`config.mk`:
```
export PLATFORM = ihp-sg13g2
export DESIGN_NAME = axi_gp_reg_slave
export DESIGN_NICKNAME = d
export VERILOG_FILES = /design/src/rtl/axi_gp_reg_slave.sv
export SDC_FILE = /design/constraint.sdc
export NUM_CORES = 1
export LEC_CHECK = 0
export ABC_AREA = 1
export BUFFER_PORTS_ARGS = -buffer_cell sg13g2_buf_2
export CORE_ASPECT_RATIO = 0.7
export CORE_MARGIN = 20
export CORE_UTILIZATION = 35
export CTS_BUF_LIST = sg13g2_buf_16
export DETAILED_ROUTE_END_ITERATION = 7
export PLACE_DENSITY = 0.58
export SLEW_MARGIN = 20
export SYNTH_ARGS = -nofsm -noshare
export SYNTH_HDL_FRONTEND = slang
export SYNTH_SLANG_ARGS = --single-unit
export TNS_END_PERCENT = 10
```
`constraint.sdc`:
```
create_clock -name ACLK -period 33.4 [get_ports ACLK]
set_clock_uncertainty 0.05 [all_clocks]
set_input_delay 5.01 -clock ACLK [delete_from_list [all_inputs] [get_ports ACLK]]
set_output_delay 5.01 -clock ACLK [all_outputs]
set_load 0.005 [all_outputs]
```
`src/rtl/axi_gp_reg_slave.sv`:
```
// AXI3 GP slave register bank with independent read/write FSMs
// and a registered fabric-side read port.
module axi_gp_reg_slave #(
    parameter logic [31:0] BASE_ADDR = 32'h0000_0000,
    parameter int          REG_AW    = 4
) (
    input  logic        ACLK,
    input  logic        ARESETN,
    input  logic [31:0] ARADDR,
    input  logic        ARVALID,
    input  logic [11:0] ARID,
    input  logic [3:0]  ARLEN,
    input  logic [1:0]  ARSIZE,
    input  logic [1:0]  ARBURST,
    input  logic [1:0]  ARLOCK,
    input  logic [3:0]  ARCACHE,
    input  logic [2:0]  ARPROT,
    input  logic [3:0]  ARQOS,
    output logic        ARREADY,
    output logic [31:0] RDATA,
    output logic        RVALID,
    output logic [11:0] RID,
    output logic        RLAST,
    output logic [1:0]  RRESP,
    input  logic        RREADY,
    input  logic [31:0] AWADDR,
    input  logic        AWVALID,
    input  logic [11:0] AWID,
    input  logic [3:0]  AWLEN,
    input  logic [1:0]  AWSIZE,
    input  logic [1:0]  AWBURST,
    input  logic [1:0]  AWLOCK,
    input  logic [3:0]  AWCACHE,
    input  logic [2:0]  AWPROT,
    input  logic [3:0]  AWQOS,
    output logic        AWREADY,
    input  logic [31:0] WDATA,
    input  logic        WVALID,
    input  logic [11:0] WID,
    input  logic        WLAST,
    input  logic [3:0]  WSTRB,
    output logic        WREADY,
    output logic        BVALID,
    output logic [11:0] BID,
    output logic [1:0]  BRESP,
    input  logic        BREADY,
    input  logic [REG_AW-1:0] usr_raddr,
    output logic [31:0] usr_rdata
);

    localparam int          NREG = 1 << REG_AW;
    localparam logic [31:0] SPAN = 32'(4 * NREG);

    localparam logic [1:0] WR_IDLE = 2'd0;
    localparam logic [1:0] WR_DATA = 2'd1;
    localparam logic [1:0] WR_RESP = 2'd2;
    localparam logic [0:0] RD_IDLE = 1'b0;
    localparam logic [0:0] RD_DATA = 1'b1;

    localparam logic [1:0] RESP_OK  = 2'b00;
    localparam logic [1:0] RESP_SLV = 2'b10;

    logic [31:0] r_regs [NREG];

    logic [31:0]       w_aw_off;
    logic [31:0]       w_ar_off;
    logic              w_aw_err;
    logic              w_ar_err;
    logic [REG_AW-1:0] w_aw_idx;
    logic [REG_AW-1:0] w_ar_idx;

    assign w_aw_off = AWADDR - BASE_ADDR;
    assign w_ar_off = ARADDR - BASE_ADDR;
    assign w_aw_idx = w_aw_off[REG_AW+1:2];
    assign w_ar_idx = w_ar_off[REG_AW+1:2];
    assign w_aw_err = (w_aw_off >= SPAN) || (AWSIZE != 2'b10)
                   || (AWBURST == 2'b11);
    assign w_ar_err = (w_ar_off >= SPAN) || (ARSIZE != 2'b10)
                   || (ARBURST == 2'b11);

    logic w_unused;
    assign w_unused = ^{ARLOCK, ARCACHE, ARPROT, ARQOS,
                        AWLOCK, AWCACHE, AWPROT, AWQOS, WID};

    // ---------------- write channel ----------------
    logic [1:0]        r_wr_state;
    logic              r_awready;
    logic              r_wready;
    logic              r_bvalid;
    logic [11:0]       r_bid;
    logic [1:0]        r_bresp;
    logic [REG_AW-1:0] r_wr_idx;
    logic [3:0]        r_wr_len;
    logic [3:0]        r_wr_cnt;
    logic              r_wr_fixed;
    logic              r_wr_err;
    logic              r_wlast_err;

    logic w_w_hs;
    logic w_w_last;
    logic w_w_lasterr;

    assign w_w_hs      = WVALID && r_wready;
    assign w_w_last    = (r_wr_cnt == r_wr_len);
    assign w_w_lasterr = (WLAST != w_w_last);

    always_ff @(posedge ACLK or posedge ARESETN) begin
        if (ARESETN) begin
            r_wr_state  <= WR_IDLE;
            r_awready   <= 1'b0;
            r_wready    <= 1'b0;
            r_bvalid    <= 1'b0;
            r_bid       <= '0;
            r_bresp     <= RESP_OK;
            r_wr_idx    <= '0;
            r_wr_len    <= '0;
            r_wr_cnt    <= '0;
            r_wr_fixed  <= 1'b0;
            r_wr_err    <= 1'b0;
            r_wlast_err <= 1'b0;
        end else begin
            unique case (r_wr_state)
                WR_IDLE: begin
                    if (AWVALID && r_awready) begin
                        r_awready   <= 1'b0;
                        r_wready    <= 1'b1;
                        r_bid       <= AWID;
                        r_wr_idx    <= w_aw_idx;
                        r_wr_len    <= AWLEN;
                        r_wr_cnt    <= '0;
                        r_wr_fixed  <= (AWBURST == 2'b00);
                        r_wr_err    <= w_aw_err;
                        r_wlast_err <= 1'b0;
                        r_wr_state  <= WR_DATA;
                    end else begin
                        r_awready <= 1'b1;
                    end
                end
                WR_DATA: begin
                    if (w_w_hs) begin
                        r_wr_cnt <= r_wr_cnt + 4'd1;
                        if (!r_wr_fixed)
                            r_wr_idx <= r_wr_idx + 1'b1;
                        if (w_w_lasterr)
                            r_wlast_err <= 1'b1;
                        if (w_w_last) begin
                            r_wready   <= 1'b0;
                            r_bvalid   <= 1'b1;
                            r_bresp    <= (r_wr_err || r_wlast_err
                                        || w_w_lasterr)
                                        ? RESP_SLV : RESP_OK;
                            r_wr_state <= WR_RESP;
                        end
                    end
                end
                WR_RESP: begin
                    if (BREADY) begin
                        r_bvalid   <= 1'b0;
                        r_awready  <= 1'b1;
                        r_wr_state <= WR_IDLE;
                    end
                end
                default: r_wr_state <= WR_IDLE;
            endcase
        end
    end

    // Reads in the same cycle sample the pre-write contents.
    always_ff @(posedge ACLK or posedge ARESETN) begin
        if (ARESETN) begin
            for (int i = 0; i < NREG; i++)
                r_regs[i] <= '0;
        end else if (w_w_hs && !r_wr_err) begin
            for (int b = 0; b < 4; b++)
                if (WSTRB[b])
                    r_regs[r_wr_idx][8*b +: 8] <= WDATA[8*b +: 8];
        end
    end

    logic [31:0] r_usr_rdata;

    always_ff @(posedge ACLK or posedge ARESETN) begin
        if (ARESETN)
            r_usr_rdata <= '0;
        else
            r_usr_rdata <= r_regs[usr_raddr];
    end

    // ---------------- read channel ----------------
    logic [0:0]        r_rd_state;
    logic              r_arready;
    logic              r_rvalid;
    logic [31:0]       r_rdata;
    logic [11:0]       r_rid;
    logic [1:0]        r_rresp;
    logic              r_rlast;
    logic [REG_AW-1:0] r_rd_idx;
    logic [3:0]        r_rd_len;
    logic [3:0]        r_rd_cnt;
    logic              r_rd_fixed;
    logic              r_rd_err;

    logic [REG_AW-1:0] w_rd_nidx;
    logic [3:0]        w_rd_ncnt;

    assign w_rd_nidx = r_rd_fixed ? r_rd_idx : r_rd_idx + 1'b1;
    assign w_rd_ncnt = r_rd_cnt + 4'd1;

    always_ff @(posedge ACLK or posedge ARESETN) begin
        if (ARESETN) begin
            r_rd_state <= RD_IDLE;
            r_arready  <= 1'b0;
            r_rvalid   <= 1'b0;
            r_rdata    <= '0;
            r_rid      <= '0;
            r_rresp    <= RESP_OK;
            r_rlast    <= 1'b0;
            r_rd_idx   <= '0;
            r_rd_len   <= '0;
            r_rd_cnt   <= '0;
            r_rd_fixed <= 1'b0;
            r_rd_err   <= 1'b0;
        end else begin
            unique case (r_rd_state)
                RD_IDLE: begin
                    if (ARVALID && r_arready) begin
                        r_arready  <= 1'b0;
                        r_rvalid   <= 1'b1;
                        r_rid      <= ARID;
                        r_rresp    <= w_ar_err ? RESP_SLV : RESP_OK;
                        r_rdata    <= w_ar_err ? '0 : r_regs[w_ar_idx];
                        r_rlast    <= (ARLEN == 4'd0);
                        r_rd_idx   <= w_ar_idx;
                        r_rd_len   <= ARLEN;
                        r_rd_cnt   <= '0;
                        r_rd_fixed <= (ARBURST == 2'b00);
                        r_rd_err   <= w_ar_err;
                        r_rd_state <= RD_DATA;
                    end else begin
                        r_arready <= 1'b1;
                    end
                end
                RD_DATA: begin
                    if (RREADY) begin
                        if (r_rlast) begin
                            r_rvalid   <= 1'b0;
                            r_rlast    <= 1'b0;
                            r_arready  <= 1'b1;
                            r_rd_state <= RD_IDLE;
                        end else begin
                            r_rd_idx <= w_rd_nidx;
                            r_rd_cnt <= w_rd_ncnt;
                            r_rdata  <= r_rd_err ? '0 : r_regs[w_rd_nidx];
                            r_rlast  <= (w_rd_ncnt == r_rd_len);
                        end
                    end
                end
                default: r_rd_state <= RD_IDLE;
            endcase
        end
    end

    assign AWREADY   = r_awready;
    assign WREADY    = r_wready;
    assign BVALID    = r_bvalid;
    assign BID       = r_bid;
    assign BRESP     = r_bresp;
    assign ARREADY   = r_arready;
    assign RVALID    = r_rvalid;
    assign RDATA     = r_rdata;
    assign RID       = r_rid;
    assign RRESP     = r_rresp;
    assign RLAST     = r_rlast;
    assign usr_rdata = r_usr_rdata;

endmodule

```
=== After elaboration in Yosys (flattened, before gate mapping) ===
Index checks and enable logic that the tools add are counted.

* Word-level logic and storage cells: 197
* Latch bits: 0
* RAM bits: 0
* Memories: 0
* ROM bits: 0
* Output and inout bits: 98
* Flip-flop bits (word level): 642
* Input port bits: 190

* Div/mod/pow operators: 0
* Reduce and logical (&&, ||, !) cells: 33
* Equality and inequality tests: 19
* $mul: 0
* Muxes and demuxes: 88
* Shift operators: 0
* $add $sub $neg: 4
* Order comparisons: 7
* Bitwise gates (word level): 5

{| class="wikitable"
|+ Operators by type and width
! cell !! count
|-
| $mux 512 || 7
|-
| $bwmux 512 || 4
|-
| $demux 32 s4 || 4
|-
| $bmux 32 s4 || 3
|-
| $mux 32 || 12
|-
| $ge 32x7->1 const B || 2
|-
| $pmux 32 s2 || 1
|-
| $mux 4 || 12
|-
| $pmux 4 s2 || 4
|-
| $mux 24 || 1
|-
| $mux 1 || 23
|-
| $ne 2x2->1 const B || 11
|-
| $ge 5x5->1 const B || 4
|-
| $not 4->5 || 4
|-
| $reduce_and 4->1 || 5
|-
| $add 4x1->4 const B || 4
|-
| $mux 16 || 1
|-
| $pmux 1 s2 || 8
|-
| $mux 2 || 6
|-
| $reduce_and 3->1 || 4
|-
| $reduce_and 2->1 || 5
|-
| $eq 4x4->1 || 2
|-
| $mux 8 || 1
|-
| $eq 2x2->1 const B || 3
|-
| 12 further kinds || 25
|}

=== Longest topological paths before layout ===
Gate-level depths: netlist of the first run.

* Depth after elaboration: 16
* Mapped depth: 15
* Depth with buffers taken out: 12

=== Worst setup path after synthesis of the first run ===
No wires, ideal clock.

* Kind: input-to-reg
* Start point: in ARADDR[2]
* End point: reg r_rdata[0], in the netlist RDATA[0]
* Setup time: 0.122 ns
* Stages on the path: 10
* Data required time: 33.228 ns
* Arrival: 5.864 ns
* Slack: 27.364 ns
* Buffers on the path: 5
* Path through: buf_2 -> buf_4 -> buf_8 -> buf_4 -> buf_4 -> a21oi_1 -> o21ai_1 -> nand3_1 -> a21oi_1 -> a21oi_2

* Word-level cells in the longest chain between the ends: 7
* Elaborated cells between the ends (all ways): 10

{| class="wikitable"
|+ Ends and longest elaborated chain
! item !! line !! source
|-
| start: declaration || 9 || <nowiki>input logic [31:0] ARADDR,</nowiki>
|-
| parallel branches: the longest is 4 deep, another holds $ge 32x7->1 || - ||
|-
| $mux 32 (*) || 231 || <nowiki>r_rdata <= w_ar_err ? '0 : r_regs[w_ar_idx];</nowiki>
|-
| $mux 32 (*) || 226 || <nowiki>if (ARVALID && r_arready) begin</nowiki>
|-
| $pmux 32 s2 (*) || 224 || <nowiki>unique case (r_rd_state)</nowiki>
|-
| end signal: assignment || 231 ||
|-
| end signal: assignment || 253 || <nowiki>r_rdata <= r_rd_err ? '0 : r_regs[w_rd_nidx];</nowiki>
|-
| end: declaration || 193 || <nowiki>logic [31:0] r_rdata;</nowiki>
|}

Mark *: on every way between the ends. The select of a mux whose other input is x is not followed.
A chain may end at the register's enable or synchronous reset.

=== Final worst setup path of the first run ===
* Start point: in ARADDR[19]
* End point: reg r_rdata[18], in the netlist RDATA[18]

* Word-level cells in the longest chain between the ends: 6

{| class="wikitable"
|+ Ends and longest elaborated chain
! item !! line !! source
|-
| $ge 32x7->1 || 78 || <nowiki>assign w_ar_err = (w_ar_off >= SPAN) || (ARSIZE != 2'b10)</nowiki>
|-
| $logic_or 1x1->1 || 78 ||
|-
| $logic_or 1x1->1 || 79 || <nowiki>|| (ARBURST == 2'b11);</nowiki>
|-
| $mux 32 || 231 ||
|-
| $mux 32 || 226 ||
|-
| $pmux 32 s2 || 224 ||
|}

Every way passes these cells. The select of a mux whose other input is x is not followed.

==> reports/results.ini, run 1 <==
[floorplan]
core_area_um2 = 218100
num_rows = 103
taps = 0
die_w_um = 600.4
die_h_um = 432.3
io_pins = 288
start_util = 0.3528
dieArea_um2 = 259600

[place]
dp_hpwl_mm = 172.6
place_ws_ns = 25.15
port_buffers = 243
dpl_cell_area_um2 = 76600
gp_congestion = 0.4941

[synthesis]
ys_seq_area_frac = 0.4068
ys_warn_count = 1
synthFlopType = dfrbpq_1
synth_cell_types = 33
syn_avg_cell_area_um2 = 13.47
synth_area_leaders = dfrbpq_1, o21ai_1, nand2_1
synth.cell_area_um2 = 76950
synth_top_area_cell = dfrbpq_1
ys_top_cells_by_count = nand2_1, o21ai_1, dfrbpq_1
netlist_instances = 5712
yosys_register_bits = 639
synthMostInstantiatedCell = nand2_1
yosys.area.top_type_share = 0.4068

[clock_tree]
path_clk_slew_ns = 0.02
cts-root-buf = buf_16
cts.sinks = 639
cts_made_buffers = 97
post_cts_resized = 0
hold_buffers = 0
cts-htree-levels = 4
cts_tree = done
insertion_delay_ns = 0.36
cts_setup_buffers = 0
cts.path.max_buffers = 3

[power_and_ir_drop]
peakVddDrop_v = 0.002789
powerDensity_nw_per_um2 = 43.19
power_leakage_uw = 8.903

[run]
maxCapViolCount = 0

[timing]
final_hold_viol_count = 0
tightest_slew_ns = 1.009
fanout_violations = 1
tns_ns = 0
period_minus_slack_ns = 7.879
max_clock_freq_mhz = 126.9
relSlewSlack = 0.5978
worst_slack_ns = 25.52
slew_viol_final = 0
final-setup-viol-count = 0
finalCritPeriodShare = 0.2359
rsz0062_at_grt = no

[global_route]
grt_usage = 0.1076
antenna_found_initial = 0
grt-ovfl-total = 0
grt_pass1_wl_mm = 322.7
grt_max_degree = 17
grt_pass1_vias = 41259

[worst_hold_path]
hold_path_class = reg -> reg

[outcome]
violations = max-fanout violations
status = finished, violations left

[critical_path]
endpoint_kind = register
critPathMaxFanout = 8
crit_required_ns = 33.58
critPathLaunchType = primary input
path_class = in -> reg
cp.arrival_ns = 8.06

[finish]
final_cell_area_um2 = 81000
area_growth_pct = 5.265
drive_gt1_frac = 0.08703
nFillCells = 14207
layout.nets = 6373
diodes = 0

[routing]
wl_metal3_mm = 113.3
metal4_length_mm = 12.04
wirelength_mm = 223.8
via_count = 42012
wl_metal2_mm = 96.41
wl_per_cell_um = 36.20
drc = 0
ant_nets = 0
first_iter_violations = 3110
drt-pass1-iter-count = 6
via_per_inst = 6.796

## per-layer routing
layer / vias to the layer above / GRT usage / part of all wire
Metal2: 19884 / 0.2239 / 0.43
Metal1: 20279 / - / -
Metal5: - / 0.002114 / 0.0090
Metal3: 1736 / 0.2006 / 0.51
Metal4: 113 / 0.005005 / 0.054
## stage by stage
stage | hold slack (ns) | power [uW] | instances | utilization
2_1_floorplan | 0.2170 | 2640 | 5713 | -
3_3_place_gp | 0.2280 | 2778 | 6084 | 0.3512
3_5_place_dp | 0.2319 | 2800 | 6084 | 0.3512
4_1_cts | 0.2390 | 3467 | 6182 | 0.3714
5_1_grt | 0.2512 | 3676 | 6182 | 0.3714
6_report | 0.2377 | 3498 | 6182 | 0.3714
## worst max-delay path, stage by stage
cell     delay [ns]
buf_2          0.06
nor2_1         0.06
nand2_1        0.05
nor4_1         0.12
nand4_1        0.83
nor2_1         0.20
buf_1          0.41
buf_1          0.50
buf_1          0.41
o21ai_1        0.10
nor2_1         0.14
nor2_1         0.07
a21oi_2        0.09
## layout make-up
type	count	area, um2	share of cell area
multi-input combinational	4071	35480	0.4380
sequential	639	31300	0.3865
timing repair buffer	1021	7851	0.09692
clock buffer	97	4400	0.05432
inverter	351	1947	0.02403
tie	2	14.52	0.0001792
clock inverter	1	5.443	0.00006720
## worst paths after layout
path | slack (ns) | end | cells after the start | start
max in group asynchronous | 26.39 | r_regs[384] | 10 | ARESETN
worst max-delay path | 25.52 | RDATA[18] | 13 | ARADDR[19]
worst min-delay path | 0.24 | r_regs[417] | 2 | r_regs[417]
min in group asynchronous | 5.00 | r_regs[146] | 2 | ARESETN
worst max register to register | 30.04 | RDATA[18] | 10 | r_rd_state
worst min register to register | 0.24 | r_regs[417] | 2 | r_regs[417]
## cells by family (layout without fill, tap and decap cells)
family | after synthesis | after routing | synth area share
other | 1 | 2 | 0.00009432
XOR/XNOR | 13 | 13 | 0.002452
flip-flops | 639 | 639 | 0.4068
AO/OA/AOI/OAI | 1674 | 1674 | 0.2006
AND/OR/NAND/NOR | 2352 | 2352 | 0.2504
buffers and inverters | 1001 | 1470 | 0.1320
multiplexers | 32 | 32 | 0.007545
## registers in the layout, summed over array words and instances, names as in the netlist, 2 cells and up
name / cells
RDATA: 32
RID: 12
r_rd_cnt: 4
BID: 12
r_regs: 512
r_wr_len: 4
r_wr_idx: 4
r_rd_idx: 4
r_wr_cnt: 4
usr_rdata: 32
r_wr_state: 2
r_rd_len: 4
## cells in the final DEF, fill, tap and decap left out, types with 11 or more instances in the layout
cell type     n
a21oi_2      25
o21ai_1    1013
nand2b_1    113
xnor2_1      11
a22oi_1      28
a221oi_1     11
dfrbpq_1    639
nand2b_2     23
nor4_1       11
buf_2       243
inv_1       340
nor2_1      118
nand2_2     134
mux2_1       32
buf_1       778
nand2_1    1264
and2_1       25
nor3_1       47
nand3_1     587
a21oi_1     595
buf_16       97
## power by group
| group | total [uW] | switching (uW) | internal (uW) |
|---|---|---|---|
| clock | 671 | 241 | 422 |
| combinational | 1250 | 815 | 431 |
| sequential | 1580 | 158 | 1420 |
| total | 3500 | 1210 | 2280 |
Note: power is estimated with default switching activity, not from simulation.
==> run 2: changes to the inputs <==
--- a/config.mk
+++ b/config.mk
@@ -12,7 +12,7 @@
 export CORE_UTILIZATION = 35
 export CTS_BUF_LIST = sg13g2_buf_16
 export DETAILED_ROUTE_END_ITERATION = 7
-export PLACE_DENSITY = 0.58
+export PLACE_DENSITY = 0.6
 export SLEW_MARGIN = 20
 export SYNTH_ARGS = -nofsm -noshare
 export SYNTH_HDL_FRONTEND = slang
==> constraint.sdc (replaced) <==
create_clock -name ACLK -period 6.45 [get_ports ACLK]
set_clock_uncertainty 0.05 [all_clocks]
set_input_delay 0.9675 -clock ACLK [delete_from_list [all_inputs] [get_ports ACLK]]
set_output_delay 0.9675 -clock ACLK [all_outputs]
set_load 0.005 [all_outputs]
==> reports/results.ini, run 2 (same netlist as run 1, synthesis figures left out) <==
[finish]
top_register = r_regs
final_common_cell = nand2_1
layout_common_cells = nand2_1, o21ai_1, buf_1
diodes = 0  ; unchanged
layout.nets = 6384  ; +0.17%
largest_register_ffs = 512  ; unchanged
drive_gt1_frac = 0.08752  ; +0.0004913
area_growth_pct = 5.383
final-instance-count-excl-fill = 6193  ; +0.18%

[global_route]
grt_pass1_wl_mm = 323.6  ; +0.29%
grt_usage = 0.1076  ; about the same
grt-ovfl-total = 0  ; unchanged
grt_max_degree = 17  ; unchanged
grt_pass1_vias = 41413  ; +0.37%
antenna_found_initial = 0  ; unchanged

[timing]
fin_hold_ws_ns = 0.2369  ; -0.0007770 ns
relSlewSlack = 0.6132  ; +0.01544
rsz0062_at_grt = no
worst_slack_ns = 3.039  ; -22.48 ns
finalCritPeriodShare = 0.5288
final_hold_viol_count = 0  ; unchanged
tns_ns = 0  ; unchanged
slew_viol_final = 0  ; unchanged
max_clock_freq_mhz = 293.2
period_minus_slack_ns = 3.411
final-setup-viol-count = 0  ; unchanged
fanout_violations = 1  ; unchanged
tightest_slew_ns = 0.9699  ; -0.03873 ns

[floorplan]
num_rows = 103  ; unchanged
die_h_um = 432.3  ; unchanged
start_util = 0.3528  ; unchanged
io_pins = 288  ; unchanged
dieArea_um2 = 259600  ; unchanged
taps = 0  ; unchanged
core_area_um2 = 218100  ; unchanged
die_w_um = 600.4  ; unchanged

[routing]
ant_nets = 0  ; unchanged
via_count = 42156  ; +0.34%
wl_per_cell_um = 36.15  ; -0.15%
first_iter_violations = 2764  ; -11%
via_per_inst = 6.807  ; +0.16%
wirelength_mm = 223.9  ; about the same
drc = 0  ; unchanged
drt-pass1-iter-count = 5  ; -1

[clock_tree]
cts.sinks = 639  ; unchanged
cts_made_buffers = 97  ; unchanged
post_cts_resized = 0  ; unchanged
cts-root-buf = buf_16
insertion_delay_ns = 0.36  ; about the same
hold_buffers = 0  ; unchanged
cts_tree = done
cts_setup_buffers = 0  ; unchanged
path_clk_slew_ns = 0.03  ; about the same
cts.path.max_buffers = 3  ; unchanged
cts-htree-levels = 4  ; unchanged

[power_and_ir_drop]
total_power_uw = 18110  ; +420%
power_leakage_uw = 8.897  ; about the same
powerDensity_nw_per_um2 = 223.3  ; +420%
switchingPower_uw = 6314  ; +420%
pwr-share-seq = 0.453  ; about the same
combPwrFrac = 0.356  ; about the same
internal_power_uw = 11790  ; +420%
peakVddDrop_v = 0.005369  ; +93%
clock_power_share = 0.191  ; about the same
switching_share = 0.3487  ; +0.001731

[place]
place_ws_ns = 2.879  ; -22.27 ns
dp_hpwl_mm = 172.6  ; about the same
gp_congestion = 0.5003  ; +1.3%
dpl.cell_count = 6095  ; +0.18%
port_buffers = 243  ; unchanged

[critical_path]
cp.arrival_ns = 3.59  ; -4.47 ns
path_common_cell = buf_1
cpMaxStageDelayCell = nand3_1
cp_cell_sequence = inv_4 -> nor2_2 -> nand3_1 -> nand2_2 -> buf_1 -> buf_1 -> buf_1 -> buf_1 -> buf_1 -> buf_1 -> nand2_1 -> nand3_1 -> nand3_1 -> nand3_1 -> nand3_1 -> a21oi_1
cpPeakStageDelay_ns = 0.59  ; -0.24 ns
critPathLaunchType = register
r2r_cells = 16  ; +6
path_class = reg -> reg
critPathMaxFanout = 8  ; unchanged
endpoint_kind = register
crit_required_ns = 6.63  ; -26.95 ns

[outcome]
status = finished, violations left
violations = max-fanout violations

[worst_hold_path]
hold_path_depth = 2  ; unchanged
hold_path_class = reg -> reg

[run]
maxCapViolCount = 0  ; unchanged

run 2: cell count changes in the layout (fill, tap and decap cells not counted), sizes merged:
cell	before	now
buf	1118	1129
run 2: area by class of cell:
cell class	instances	area [um2]
sequential	639	31300
multi-input combinational	4071	35480
clock buffer	97	4400
tie	2	14.52
clock inverter	1	5.443
fill	14174	137000
timing repair buffer	1032	7936
inverter	351	1952
run 2: worst max-delay path, delay by kind of cell, from the launching register on:
kind | cells | cell delay [ns]
simple gates | 8 | 1.32
flops | 1 | 0.22
compound gates | 1 | 0.11
buf+inv | 7 | 1.57
run 2: power by group through the flow:
stage	Clock, uW	Combinational [uW]	Sequential, uW
detailed placement	0	6290	8210
finish	3460	6450	8200
CTS	3460	6320	8180
global route	3610	7100	8310
floorplan	0	5630	7860
global placement	0	6170	8200
run 2: stage by stage:
stage / utilization / area [um2]
after floorplan: - / 76960
after detailed placement: 0.3516 / 76690
final: 0.3718 / 81090
after CTS: 0.3718 / 81090
after global placement: 0.3516 / 76690
after global routing: 0.3718 / 81090
run 2: final timing paths:
check / start / to / slack [ns]
worst max-delay path: r_rd_idx[0] / RDATA[25] / 3.04
worst min-delay path: r_regs[398] / r_regs[398] / 0.24
worst max register to register: r_rd_idx[0] / RDATA[25] / 3.04
worst min register to register: r_regs[398] / r_regs[398] / 0.24
max in group asynchronous: ARESETN / usr_rdata[0] / 3.89
min in group asynchronous: ARESETN / r_regs[215] / 0.81
run 2: layer usage:
| metal | wire [um] | GRT usage | vias up |
|---|---|---|---|
| Metal2 | 96290 | 0.2253 | 19994 |
| Metal3 | 114900 | 0.2030 | 1760 |
| Metal4 | 11290 | 0.002188 | 96 |
| Metal5 | 1368 | 0.001109 | - |
| Metal1 | - | - | 20306 |
